===== config.mk =====
export PLATFORM = asap7
export DESIGN_NAME = hazard_control_unit
export DESIGN_NICKNAME = d
export VERILOG_FILES = /design/src/rtl/hazard_control_unit.sv
export SDC_FILE = /design/constraint.sdc
export NUM_CORES = 1
export LEC_CHECK = 0
export BUFFER_PORTS_ARGS = -buffer_cell BUFx4_ASAP7_75t_R
export CAP_MARGIN = 15
export CORE_MARGIN = 2
export CORE_UTILIZATION = 53
export CORNER = TC
export CTS_CLUSTER_SIZE = 14
export DETAILED_ROUTE_END_ITERATION = 8
export PLACE_DENSITY = 0.82
export SETUP_SLACK_MARGIN = 50.0
export SYNTH_ARGS = -nofsm -noshare
export SYNTH_HDL_FRONTEND = slang
export SYNTH_SLANG_ARGS = --single-unit

===== constraint.sdc =====
# times in ps, capacitances in fF
create_clock -name clk_i -period 390 [get_ports clk_i]
set_input_delay 78 -clock clk_i [delete_from_list [all_inputs] [get_ports clk_i]]
set_output_delay 78 -clock clk_i [all_outputs]
set_load 10 [all_outputs]

===== src/rtl/hazard_control_unit.sv =====
// ============================================================================
// Module   : hazard_control_unit
// Purpose  : Forwarding, load-use/RAW stall, branch flush and memory-freeze
//            control for the decode/execute stage, plus saturating counters.
//            Optional feature macro: HAZARD_FWD_EN (operand forwarding).
// Revision : 1.0  initial release
// ============================================================================
`default_nettype none

module hazard_control_unit #(
    parameter int CNT_W = 16
) (
    input  logic             clk_i,
    input  logic             rst_i,
    input  logic [4:0]       fd_rs1_i,
    input  logic [4:0]       fd_rs2_i,
    input  logic             de_valid_i,
    input  logic [4:0]       de_rs1_i,
    input  logic [4:0]       de_rs2_i,
    input  logic [4:0]       de_rd_i,
    input  logic             de_reg_write_i,
    input  logic             de_mem_read_i,
    input  logic [4:0]       em_rd_i,
    input  logic [4:0]       mw_rd_i,
    input  logic             em_reg_write_i,
    input  logic             mw_reg_write_i,
    input  logic             branch_taken_i,
    input  logic             ext_stall_i,
    output logic [1:0]       fwd_a_o,
    output logic [1:0]       fwd_b_o,
    output logic             pc_stall_o,
    output logic             fd_stall_o,
    output logic             de_stall_o,
    output logic             em_stall_o,
    output logic             fd_flush_o,
    output logic             de_flush_o,
    output logic [1:0]       state_o,
    output logic [CNT_W-1:0] stall_cnt_o,
    output logic [CNT_W-1:0] flush_cnt_o
);

    typedef enum logic [1:0] {
        RUN       = 2'b00,
        FREEZE    = 2'b01,
        FREEZE_PF = 2'b10
    } state_t;

    state_t            r_state;
    state_t            w_state_nxt;
    logic [CNT_W-1:0]  r_stall_cnt;
    logic [CNT_W-1:0]  r_flush_cnt;
    logic [1:0]        w_fwd_a;
    logic [1:0]        w_fwd_b;
    logic              w_hazard;
    logic              w_flush;
    logic              w_stall;

    function automatic logic rd_match(input logic we, input logic [4:0] rd,
                                      input logic [4:0] rs);
        return we && (rd != 5'd0) && (rd == rs);
    endfunction

`ifdef HAZARD_FWD_EN
    logic w_unused_fwd;
    assign w_unused_fwd = de_reg_write_i;

    // Memory stage is the younger producer, so it wins over writeback.
    assign w_fwd_a = rd_match(em_reg_write_i, em_rd_i, de_rs1_i) ? 2'b10 :
                     rd_match(mw_reg_write_i, mw_rd_i, de_rs1_i) ? 2'b01 : 2'b00;
    assign w_fwd_b = rd_match(em_reg_write_i, em_rd_i, de_rs2_i) ? 2'b10 :
                     rd_match(mw_reg_write_i, mw_rd_i, de_rs2_i) ? 2'b01 : 2'b00;
    assign w_hazard = de_valid_i && de_mem_read_i && (de_rd_i != 5'd0) &&
                      ((de_rd_i == fd_rs1_i) || (de_rd_i == fd_rs2_i));
`else
    logic w_unused_nofwd;
    assign w_unused_nofwd = ^{de_rs1_i, de_rs2_i, de_mem_read_i};

    assign w_fwd_a  = 2'b00;
    assign w_fwd_b  = 2'b00;
    // Without bypass, any in-flight producer of a decode source must drain.
    assign w_hazard = rd_match(de_valid_i && de_reg_write_i, de_rd_i, fd_rs1_i) ||
                      rd_match(de_valid_i && de_reg_write_i, de_rd_i, fd_rs2_i) ||
                      rd_match(em_reg_write_i, em_rd_i, fd_rs1_i) ||
                      rd_match(em_reg_write_i, em_rd_i, fd_rs2_i) ||
                      rd_match(mw_reg_write_i, mw_rd_i, fd_rs1_i) ||
                      rd_match(mw_reg_write_i, mw_rd_i, fd_rs2_i);
`endif

    // A deferred flush fires on the first unfrozen cycle and absorbs a new branch.
    assign w_flush = !ext_stall_i && (branch_taken_i || (r_state == FREEZE_PF));
    assign w_stall = !ext_stall_i && w_hazard && !w_flush;

    always_comb begin
        w_state_nxt = r_state;
        case (r_state)
            RUN, FREEZE: begin
                if (ext_stall_i)
                    w_state_nxt = branch_taken_i ? FREEZE_PF : FREEZE;
                else
                    w_state_nxt = RUN;
            end
            FREEZE_PF: begin
                if (!ext_stall_i)
                    w_state_nxt = RUN;
            end
            default: w_state_nxt = RUN;
        endcase
    end

    always_ff @(posedge clk_i) begin
        if (rst_i) begin
            r_state     <= RUN;
            r_stall_cnt <= '0;
            r_flush_cnt <= '0;
        end else begin
            r_state <= w_state_nxt;
            if (w_stall && (r_stall_cnt != {CNT_W{1'b1}}))
                r_stall_cnt <= r_stall_cnt + 1'b1;
            if (w_flush && (r_flush_cnt != {CNT_W{1'b1}}))
                r_flush_cnt <= r_flush_cnt + 1'b1;
        end
    end

    assign fwd_a_o     = rst_i ? 2'b00 : w_fwd_a;
    assign fwd_b_o     = rst_i ? 2'b00 : w_fwd_b;
    assign pc_stall_o  = !rst_i && (ext_stall_i || w_stall);
    assign fd_stall_o  = !rst_i && (ext_stall_i || w_stall);
    assign de_stall_o  = !rst_i && ext_stall_i;
    assign em_stall_o  = !rst_i && ext_stall_i;
    assign fd_flush_o  = !rst_i && w_flush;
    assign de_flush_o  = !rst_i && (w_flush || w_stall);
    assign state_o     = rst_i ? 2'b00 : r_state;
    assign stall_cnt_o = rst_i ? '0 : r_stall_cnt;
    assign flush_cnt_o = rst_i ? '0 : r_flush_cnt;

endmodule

`default_nettype wire


==> metrics.csv, run 1 <==
metric;value;unit
seq_power_share;45.9;%
cts_buffer_count;5;
swShare;27.56;%
clk-insertion-delay-late;52;ps
synth_top_cells_by_area;DFFHQNx1_ASAP7_75t_R (27%), XOR2x2_ASAP7_75t_R (17%), NOR2x1_ASAP7_75t_R (9.7%);
synthDominantAreaCellType;DFFHQNx1_ASAP7_75t_R;
synth-async-reset-ratio;0;%
critical_path.reg2reg.startpoint;r_flush_cnt[1];
relSlewSlack;66.98;%
holdPathEnd;r_state[0];
fin_nets;420;
hold_buffers_post_cts;0;
groute.usage.overall;6.459;%
fillerInstances;314;
clkSlewWorstSetupHoldPaths;33;ps
totalPowerFinal;0.0002265;W
vias_in_the_first_global_route;2728;
reg2reg_depth;6;
finalSetupTns;0;ps
power.share.combinational;25.2;%
ys_warn_count;1;
area.growth.synth_to_final;33.48;%
tritoncts;done;
ff2ff_setup_slack;51;ps
wl_per_cell;1.842;um
required_time_of_the_worst_setup_path;312;ps
grt_overflow;0;
ys_dominant_reg_cell;DFFHQNx1_ASAP7_75t_R;
placed_cells;402;
timing.hold.worst.class;primary input to register;
largest_net_degree_at_the_start_of_global_routing;28;
synth_seq_area_share;27.36;%
netSwitchingPower;0.00006243;W
postSynthCellCount;281;
cpMaxStageDelayCell;OR5x1_ASAP7_75t_R;
cts_buffer_depth;2;
fmax;2.769;GHz
timing.critical_path.from_type;primary input;
die_w;12.27;um
cts.root.buffer_cell;BUFx2_ASAP7_75t_R;
dominant_combinational_cell_family_by_area_after_synthesis;simple AND/OR/NAND/NOR gates;
final-hold-violation-count;0;
cap_violations;0;
timing.critical_path.arrival;283;ps
diode_insertion_count_for_antenna_repair;0;
cts-htree-levels;2;
post-dp-hpwl;629.3;um
row_count;30;
clock_power_share;28.9;%
route.vias.total;2791;
ioPinCount;88;
multiInputGateArea;24.04;um2
post-route-util;72.74;%
synth_top_area_share;27.36;%
worstSetupEndpointType;output port;
detail_route.wirelength;805;um
vdd_ir_drop_max;0.001396;V
avgSynthCellArea;0.1289;um2
drt_pass1_iterations;3;
die_height;12.27;um
final-seq-area;9.914;um2
cts_num_sinks;34;
power.density;4684;mW/mm2
route.antenna.remaining_nets;0;
worst_clock_skew;4.880;ps
initialDrtViolationCount;80;
placed_cell_area;44.40;um2
numPortBuffers;72;
worst_slew_pin_slew;105.7;ps
synth.cell_area;36.23;um2
fraction_of_final_layout_cells_with_drive_strength_greater_than_1;50.93;%
gp_congestion;0.5565;
drv_slew;0;
timing.hold.worst_path_depth;3;
ys_ff_latch;34;
holdCritStartpoint;branch_taken_i;
internal_power;0.0001641;W
grt_pass1_wl;1292;um
worst_path_most_repeated_cell;BUFx6f_ASAP7_75t_R;
finished_cell_area;48.36;um2
drcViolationCount;0;
slowest_delay;49;ps
leakagePower;49.32;nW
filler_free_cell_count_of_the_finished_design;437;
crit_path_max_fanout;3;
yosys.area_share.xor_xnor;16.82;%
vias_per_cell;6.387;
setup-violations-final;0;
synthSimpleGateAreaFrac;34.57;%
layout_common_cells;BUFx4_ASAP7_75t_R (44), NOR2x1_ASAP7_75t_R (40), XOR2x2_ASAP7_75t_R (38);
critical_path_class;primary input to output port;
synth-compound-area-share;14.53;%
timing.final.crit_period;361.1;ps
most_common_library_cell_in_the_layout_ignoring_fill_and_taps;BUFx4_ASAP7_75t_R;
floorplan.die_area;150.5;um2
synthDistinctLibCells;29;
coreArea;66.48;um2
period_share;92.58;%
floorplan.initialDensity;54.49;%
reg2reg_capture_point;r_flush_cnt[13];
rsz0062_at_grt;true;
yosys.area_share.adder;0;%
critical_path.cell_chain;BUFx6f, OR5x1, NAND3x1, AOI211x1, OR3x1, AO21x2, BUFx6f;
outcome;completed;
## synth_stat cells (all sizes together), types with 2 or more instances
master,count
NOR3,3
AND3,18
AND5,3
BUF,21
OR5,14
INV,16
OA31,2
OR2,8
OAI21,6
OA21,5
NAND2,8
AO21,12
OR3,17
OR4,9
XOR2,38
OA211,2
NOR2,40
AO211,3
AND2,11
AOI211,6
DFFHQN,34
AO31,2
## worst max-delay path by stage
stage / cells past startpoint / from / endpoint / slack, ps
after floorplan: 6 / de_rd_i[4] / pc_stall_o / 19
after global placement: 7 / de_rd_i[4] / pc_stall_o / 8
after detailed placement: 7 / de_rd_i[4] / fd_stall_o / 8
after CTS: 7 / de_rd_i[3] / fd_stall_o / 30
after global routing: 6 / r_state[1] / fd_stall_o / 19
final: 7 / de_rd_i[0] / fd_stall_o / 29
## area by class of cell
class	instances	share of cell area, %
Clock buffer	8	1.568
Sequential cell	34	20.50
Multi-Input combinational cell	209	49.71
Tap cell	60	3.618
Tie cell	4	0.3618
Timing Repair Buffer	106	22.79
Inverter	16	1.447
## state kept, by name (all words and copies together) (netlist names)
| register | cells |
|---|---|
| r_state | 2 |
| r_flush_cnt | 16 |
| r_stall_cnt | 16 |
## power groups by stage
| stage | Clock, W | Combinational (W) | Sequential, W |
|---|---|---|---|
| after floorplan | 0 | 0.0000367 | 0.000109 |
| after global placement | 0 | 0.0000510 | 0.000109 |
| after detailed placement | 0 | 0.0000516 | 0.000109 |
| after CTS | 0.0000655 | 0.0000561 | 0.000104 |
| after global routing | 0.0000686 | 0.0000589 | 0.000104 |
| final | 0.0000654 | 0.0000572 | 0.000104 |
## kinds of logic after synthesis
| kind of cell | count (synthesis) |
|---|---|
| DFF | 34 |
| and+or+nand+nor | 132 |
| other | 1 |
| AOI/OAI and AO/OA | 39 |
| buffers and inverters | 37 |
| xor gates and xnor gates | 38 |
## worst max-delay path, delay by kind of cell
| family | cells | cell delay (ps) |
|---|---|---|
| AOI/OAI and AO/OA | 2 | 51 |
| and+or+nand+nor | 3 | 112 |
| buffers and inverters | 2 | 38 |
## per-stage QoR
| stage | hold WS [ps] | setup WS (ps) |
|---|---|---|
| 3_3_place_gp | 59.84 | 7.910 |
| 2_1_floorplan | 57.28 | 18.83 |
| 5_1_grt | 47.28 | 19.23 |
| 6_report | 49.82 | 28.92 |
| 4_1_cts | 49.17 | 30.21 |
| 3_5_place_dp | 60.71 | 7.865 |
## routing by layer
| layer | GRT usage, % | wire length (um) |
|---|---|---|
| M2 | 11.90 | 270 |
| M3 | 13.18 | 388 |
| M4 | 4.548 | 120 |
| M5 | 1.898 | 26 |
| M6 | 0 | 0 |
| M7 | 0 | 0 |
## repair_timing
| item | 4_1_cts | 5_1_grt |
|---|---|---|
| endpoints found under the setup margin | 6 | 12 |
| pin swaps | 31 | 3 |
| setup buffers | 18 | 9 |
| gates resized for setup | 36 | 1 |
Power figures use the tool's default switching activity.
==> run 2, diff against run 1 <==
--- a/config.mk
+++ b/config.mk
@@ -6,13 +6,14 @@
 export NUM_CORES = 1
 export LEC_CHECK = 0
 export BUFFER_PORTS_ARGS = -buffer_cell BUFx4_ASAP7_75t_R
-export CAP_MARGIN = 15
+export CAP_MARGIN = 20
 export CORE_MARGIN = 2
 export CORE_UTILIZATION = 53
 export CORNER = TC
 export CTS_CLUSTER_SIZE = 14
 export DETAILED_ROUTE_END_ITERATION = 8
 export PLACE_DENSITY = 0.82
+export REMOVE_ABC_BUFFERS = 1
 export SETUP_SLACK_MARGIN = 50.0
 export SYNTH_ARGS = -nofsm -noshare
 export SYNTH_HDL_FRONTEND = slang
==> run 2 against run 1 <==
Compared with the run above: first-iteration DRC count down 3.8%; cell count is 0.46% lower; routed wire length fell by 2.1%; register-to-register slack about the same; clock skew decreased by 0.50 ps; critical endpoint unchanged; largest cell class unchanged; largest power group unchanged; highest routed layer unchanged.
==> metrics.csv, run 2 (synthesis gave the netlist of run 1 again) <==
metric;value;unit;change
leakagePower;48.67;nW;was 49.32 nW
coreArea;66.48;um2;unchanged
timing.final.crit_period;362.1;ps;was 361.1 ps
vdd_ir_drop_max;0.001355;V;was 0.001396 V
post-dp-hpwl;629.3;um;unchanged
place_ws;9.470;ps;was 7.865 ps
layout_common_cells;BUFx4_ASAP7_75t_R (44), NOR2x1_ASAP7_75t_R (40), XOR2x2_ASAP7_75t_R (38);;unchanged
drcViolationCount;0;;unchanged
route.antenna.remaining_nets;0;;unchanged
grt_overflow;0;;unchanged
cts_buffer_count;5;;unchanged
placed_cells;402;;unchanged
cts_buffer_depth;2;;unchanged
relSlewSlack;68.54;%;was 66.98%
cts_num_sinks;34;;unchanged
placed_cell_area;44.44;um2;was 44.40 um2
fin_nets;419;;was 420
fmax;2.762;GHz;was 2.769 GHz
rsz0062_at_grt;true;;unchanged
cts.root.buffer_cell;BUFx2_ASAP7_75t_R;;unchanged
outcome;completed;;unchanged
timing.critical_path.arrival;284;ps;was 283 ps
worst_clock_skew;4.379;ps;was 4.880 ps
period_share;92.85;%;was 92.58%
timing.critical_path.from_type;register;;was primary input
finished_cell_area;47.91;um2;was 48.36 um2
die_height;12.27;um;unchanged
die_w;12.27;um;unchanged
critical_path.startpoint;r_state[1];;was de_rd_i[0]
largest_net_degree_at_the_start_of_global_routing;28;;unchanged
vias_in_the_first_global_route;2625;;was 2728
worst_slew_pin_slew;100.7;ps;was 105.7 ps
initialDrtViolationCount;77;;was 80
vias_per_cell;6.308;;was 6.387
clk-insertion-delay-late;50;ps;was 52 ps
cap_violations;0;;unchanged
gp_congestion;0.5455;;was 0.5565
hold_buffers_post_cts;0;;unchanged
wl_per_cell;1.811;um;was 1.842 um
row_count;30;;unchanged
drv_slew;0;;unchanged
tritoncts;done;;unchanged
setup-violations-final;0;;unchanged
drt_pass1_iterations;2;;was 3
numPortBuffers;72;;unchanged
detail_route.wirelength;788;um;was 805 um
clkSlewWorstSetupHoldPaths;29;ps;was 33 ps
ioPinCount;88;;unchanged
area.growth.synth_to_final;32.23;%;was 33.48%
route.vias.total;2744;;was 2791
reg_top3;r_flush_cnt (16), r_stall_cnt (16), r_state (2);;unchanged
critical_path_class;register to output port;;was primary input to output port
timing.hold.worst.class;primary input to register;;unchanged
timing.final.ws_setup;27.90;ps;was 28.92 ps
floorplan.die_area;150.5;um2;unchanged
filler_free_cell_count_of_the_finished_design;435;;was 437
groute.usage.overall;6.216;%;was 6.459%
crit_path_max_fanout;5;;was 3
fraction_of_final_layout_cells_with_drive_strength_greater_than_1;50.67;%;was 50.93%
cts-htree-levels;2;;unchanged
power.density;4373;mW/mm2;was 4684 mW/mm2
most_common_library_cell_in_the_layout_ignoring_fill_and_taps;BUFx4_ASAP7_75t_R;;unchanged
floorplan.initialDensity;54.49;%;unchanged
worstSetupEndpointType;output port;;unchanged
diode_insertion_count_for_antenna_repair;0;;unchanged
grt_pass1_wl;1250;um;was 1292 um
holdCritStartpoint;branch_taken_i;;unchanged
critical_path.reg2reg.startpoint;r_flush_cnt[2];;was r_flush_cnt[1]
post-route-util;72.06;%;was 72.74%
required_time_of_the_worst_setup_path;312;ps;about the same
final-hold-violation-count;0;;unchanged
==> run 2: final cells by class <==
cell class	count	area, um2
flip-flops and latches	34	9.914
multi-input cells	209	24.04
tie cells	4	0.1750
repair buffers	105	10.82
clock buffers	7	0.5103
inverters	16	0.6998
well taps	60	1.750
fillers	336	18.57
==> run 2: power breakdown <==
group,leakage (nW),switching (W),internal [W]
sequential,7.45,0.000000512,0.000103
combinational,40.7,0.0000268,0.0000291
clock,0.477,0.0000316,0.0000181
==> run 2: path summary, 6_finish.rpt <==
check	end	slack, ps	depth (start not counted)
max reg2reg	r_flush_cnt[13]	50	6
max	fd_stall_o	28	6
min reg2reg	r_flush_cnt[15]	60	1
min	r_state[0]	53	3
==> run 2: per-stage QoR <==
stage	TNS, ps	total power [W]	hold WS [ps]
after floorplan	-43.43	0.0001392	57.27
after global placement	0	0.0001599	59.26
after detailed placement	0	0.0001604	59.74
after CTS	0	0.0002099	51.03
after global routing	0	0.0002157	49.51
final	0	0.0002095	52.58
==> run 2: metal layers <==
layer	routed length, um	track usage (%)
M7	0	0
M6	0	0
M4	99	3.570
M2	281	12.28
M3	381	12.58
M5	26	1.843
==> run 2: repair_timing <==
| action | CTS | global route |
|---|---|---|
| pin swaps | 33 | 3 |
| setup buffers | 16 | 10 |
| resized for setup | 34 | 1 |
| setup endpoints to repair | 4 | 10 |
==> run 2: critical path: stages (launching register included) <==
cell	delay, ps
DFFHQNx1_ASAP7_75t_R	59
INVx1_ASAP7_75t_R	19
AO21x2_ASAP7_75t_R	34
AOI211x1_ASAP7_75t_R	19
OR3x1_ASAP7_75t_R	41
AO21x2_ASAP7_75t_R	33
BUFx6f_ASAP7_75t_R	25
==> run 3, diff against run 2 <==
--- a/config.mk
+++ b/config.mk
@@ -5,10 +5,11 @@
 export SDC_FILE = /design/constraint.sdc
 export NUM_CORES = 1
 export LEC_CHECK = 0
+export ABC_AREA = 1
 export BUFFER_PORTS_ARGS = -buffer_cell BUFx4_ASAP7_75t_R
 export CAP_MARGIN = 20
 export CORE_MARGIN = 2
-export CORE_UTILIZATION = 53
+export CORE_UTILIZATION = 55
 export CORNER = TC
 export CTS_CLUSTER_SIZE = 14
 export DETAILED_ROUTE_END_ITERATION = 8
==> run 3 against run 2 <==
Compared with the run above: sequential share of layout area fell by 3.4 points; critical path depth rose by 3; worst setup slack improved by 15 ps; sequential power barely moved; critical endpoint unchanged; via count rose by 17%.
==> metrics.csv, run 3 <==
metric;value;unit;change
seq_power_share;42.5;%;was 49.6%
avgSynthCellArea;0.1213;um2;was 0.1289 um2
outcome;completed;;unchanged
fraction_of_final_layout_cells_with_drive_strength_greater_than_1;39.31;%;was 50.67%
numPortBuffers;72;;unchanged
synth-async-reset-ratio;0;%;unchanged
period_share;88.91;%;was 92.85%
cts-htree-levels;2;;unchanged
worstSetupEndpointType;output port;;unchanged
vias_in_the_first_global_route;3133;;was 2625
vdd_ir_drop_max;0.001804;V;was 0.001355 V
synth.cell_area;46.60;um2;was 36.23 um2
filler_free_cell_count_of_the_finished_design;529;;was 435
drv_slew;0;;unchanged
fin_nets;506;;was 419
row_count;33;;was 30
timing.hold.worst.class;primary input to register;;unchanged
route.vias.total;3213;;was 2744
slowest_delay;33;ps;was 59 ps
finalSetupTns;0;ps;unchanged
diode_insertion_count_for_antenna_repair;0;;unchanged
synthDistinctLibCells;30;;was 29
setup-violations-final;0;;unchanged
drt_pass1_iterations;2;;unchanged
clk-insertion-delay-late;52;ps;was 50 ps
grt_pass1_wl;1484;um;was 1250 um
final-hold-violation-count;0;;unchanged
cpMaxStageDelayCell;XOR2x2_ASAP7_75t_R;;was DFFHQNx1_ASAP7_75t_R
cp_num_buf_inv;2;;unchanged
netSwitchingPower;0.00007699;W;was 0.00005889 W
relSlewSlack;75.69;%;was 68.54%
worst_slew_pin_slew;77.78;ps;was 100.7 ps
initialDrtViolationCount;29;;was 77
most_common_library_cell_in_the_layout_ignoring_fill_and_taps;NOR2x1_ASAP7_75t_R;;was BUFx4_ASAP7_75t_R
ys_dominant_reg_cell;DFFHQNx1_ASAP7_75t_R;;unchanged
placed_cells;511;;was 402
floorplan.initialDensity;57.31;%;was 54.49%
whs;48.43;ps;was 52.58 ps
swShare;31.27;%;was 28.11%
synth_top_cells_by_area;DFFHQNx1_ASAP7_75t_R (21%), XOR2x2_ASAP7_75t_R (14%), NOR2x1_ASAP7_75t_R (13%);;was DFFHQNx1_ASAP7_75t_R (27%), XOR2x2_ASAP7_75t_R (17%), NOR2x1_ASAP7_75t_R (9.7%)
clock_power_share;27.2;%;was 23.7%
post-synth-top-count-cell;NOR2x1_ASAP7_75t_R;;unchanged
timing.final.ws_setup;43.26;ps;was 27.90 ps
postSynthCellCount;384;;was 281
layout_common_cells;NOR2x1_ASAP7_75t_R (65), INVx1_ASAP7_75t_R (48), BUFx4_ASAP7_75t_R (47);;was BUFx4_ASAP7_75t_R (44), NOR2x1_ASAP7_75t_R (40), XOR2x2_ASAP7_75t_R (38)
required_time_of_the_worst_setup_path;312;ps;about the same
worst_path_dominant_cell_family;compound AO/OA/AOI/OAI gates;;unchanged
die_height;13.20;um;was 12.27 um
synth_seq_area_share;21.28;%;was 27.36%
floorplan.die_area;174.3;um2;was 150.5 um2
timing.final.crit_period;346.7;ps;was 362.1 ps
ys_ff_latch;34;;unchanged
post_synth_most_frequent_cells;NOR2x1_ASAP7_75t_R (69), INVx1_ASAP7_75t_R (48), XOR2x2_ASAP7_75t_R (41), DFFHQNx1_ASAP7_75t_R (34), OAI21x1_ASAP7_75t_R (31);;was NOR2x1_ASAP7_75t_R (40), XOR2x2_ASAP7_75t_R (38), DFFHQNx1_ASAP7_75t_R (34), AND3x1_ASAP7_75t_R (18), BUFx2_ASAP7_75t_R (18)
cts_buffer_count;5;;unchanged
cts.root.buffer_cell;BUFx2_ASAP7_75t_R;;unchanged
power.density;4291;mW/mm2;was 4373 mW/mm2
vias_per_cell;6.074;;was 6.308
synthDominantAreaCellType;DFFHQNx1_ASAP7_75t_R;;unchanged
drcViolationCount;0;;unchanged
cap_violations;0;;unchanged
worst_clock_skew;5.419;ps;was 4.379 ps
cts_num_sinks;34;;unchanged
internal_power;0.0001692;W;was 0.0001506 W
die_w;13.20;um;was 12.27 um
synth_top_area_share;21.28;%;was 27.36%
wl_per_cell;1.692;um;was 1.811 um
fmax;2.884;GHz;was 2.762 GHz
gp_congestion;0.5523;;was 0.5455
power.share.combinational;30.3;%;was 26.7%
timing.critical_path.arrival;269;ps;was 284 ps
clkSlewWorstSetupHoldPaths;34;ps;was 29 ps
place_ws;25.85;ps;was 9.470 ps
ioPinCount;88;;unchanged
post-dp-hpwl;729.2;um;was 629.3 um
area.growth.synth_to_final;23.15;%;was 32.23%
cts_buffer_depth;2;;unchanged
ys_warn_count;1;;unchanged
crit_path_max_fanout;3;;was 5
critical_path_class;primary input to output port;;was register to output port
tritoncts;done;;unchanged
grt_overflow;0;;unchanged
largest_net_degree_at_the_start_of_global_routing;37;;was 28
detail_route.wirelength;895;um;was 788 um
reg_top3;r_flush_cnt (16), r_stall_cnt (16), r_state (2);;unchanged
route.antenna.remaining_nets;0;;unchanged
rsz0062_at_grt;true;;unchanged
leakagePower;53.82;nW;was 48.67 nW
timing.critical_path.from_type;primary input;;was register
coreArea;81.31;um2;was 66.48 um2
groute.usage.overall;6.317;%;was 6.216%
critical_path.cell_chain;BUFx4f, XOR2x2, NOR2x1, NAND3x1, AOI21x1, NOR2x1, AOI21x1, AO21x2, BUFx6f;;was INVx1, AO21x2, AOI211x1, OR3x1, AO21x2, BUFx6f
## run 3: changes by cell type in the layout (fill, tap and decap cells not counted), sizes merged, moves of 9 or more
cell,change
NOR2,+35
INV,+34
AOI21,+29
OAI21,+25
NAND3,+22
NAND2,+21
BUF,-15
OR5,-14
OR3,-13
OR4,-9
## run 3: metrics by stage
stage	total power [W]	util, %	instance area, um2
after detailed placement	0.0001774	67.44	54.84
after floorplan	0.0001536	-	44.89
after global routing	0.0002542	70.58	57.39
final	0.0002462	70.58	57.39
after CTS	0.0002464	70.23	57.11
after global placement	0.0001766	67.44	54.84
## run 3: repair_timing
action	4_1_cts	5_1_grt
pin swaps	35	2
resized for setup	37	1
hold buffers	0	0
cloned	0	0
endpoints found under the setup margin	3	11
setup buffers	7	3
## run 3: power groups by stage
stage / registers [W] / clock network, W / logic [W]
after CTS: 0.000105 / 0.0000681 / 0.0000735
after global routing: 0.000105 / 0.0000717 / 0.0000777
after detailed placement: 0.000110 / 0 / 0.0000678
after global placement: 0.000110 / 0 / 0.0000670
final: 0.000105 / 0.0000669 / 0.0000746
after floorplan: 0.000109 / 0 / 0.0000442
## run 3: path summary, 6_finish.rpt
path | startpoint | to | slack (ps) | cells after the start
max | em_rd_i[3] | fd_stall_o | 43 | 9
min | rst_i | r_stall_cnt[13] | 48 | 2
max reg2reg | r_stall_cnt[0] | r_stall_cnt[3] | 66 | 9
min reg2reg | r_flush_cnt[9] | r_flush_cnt[9] | 57 | 1
## run 3: routing by layer
| metal | GRT usage, % | vias up | routed length [um] |
|---|---|---|---|
| M7 | 0 | - | 0 |
| M6 | 0 | 0 | 0 |
| M5 | 1.696 | 0 | 27 |
| M4 | 3.312 | 32 | 96 |
| M3 | 12.72 | 147 | 433 |
| M2 | 12.96 | 1686 | 337 |
| M1 | - | 1348 | - |
## run 3: worst register-to-register path: stages, from the launching register on
cell,delay [ps]
DFFHQNx1_ASAP7_75t_R,82
NOR2x2_ASAP7_75t_R,29
AND3x4_ASAP7_75t_R,34
NAND2x2_ASAP7_75t_R,21
NOR3x2_ASAP7_75t_R,27
NAND2x2_ASAP7_75t_R,23
NOR2x2_ASAP7_75t_R,17
BUFx3_ASAP7_75t_R,42
OAI21x1_ASAP7_75t_R,33
AOI21x1_ASAP7_75t_R,14
## run 3: cell families (layout without fill, tap and decap cells)
logic type | count (synthesis) | after routing | synth area share (%)
buffers and inverters | 71 | 147 | 8.792
XOR/XNOR | 47 | 47 | 16.18
AND/OR/NAND/NOR | 158 | 158 | 35.76
AO/OA/AOI/OAI | 73 | 73 | 17.90
flip-flops | 34 | 34 | 21.28
other | 1 | 4 | 0.09387
## run 3: cell type report
class | count | area (um2)
multi-input combinational | 278 | 32.79
tie | 4 | 0.1750
fill | 464 | 23.93
sequential | 34 | 9.929
inverter | 50 | 2.260
clock buffer | 8 | 0.7582
tap | 66 | 1.925
timing repair buffer | 89 | 9.550
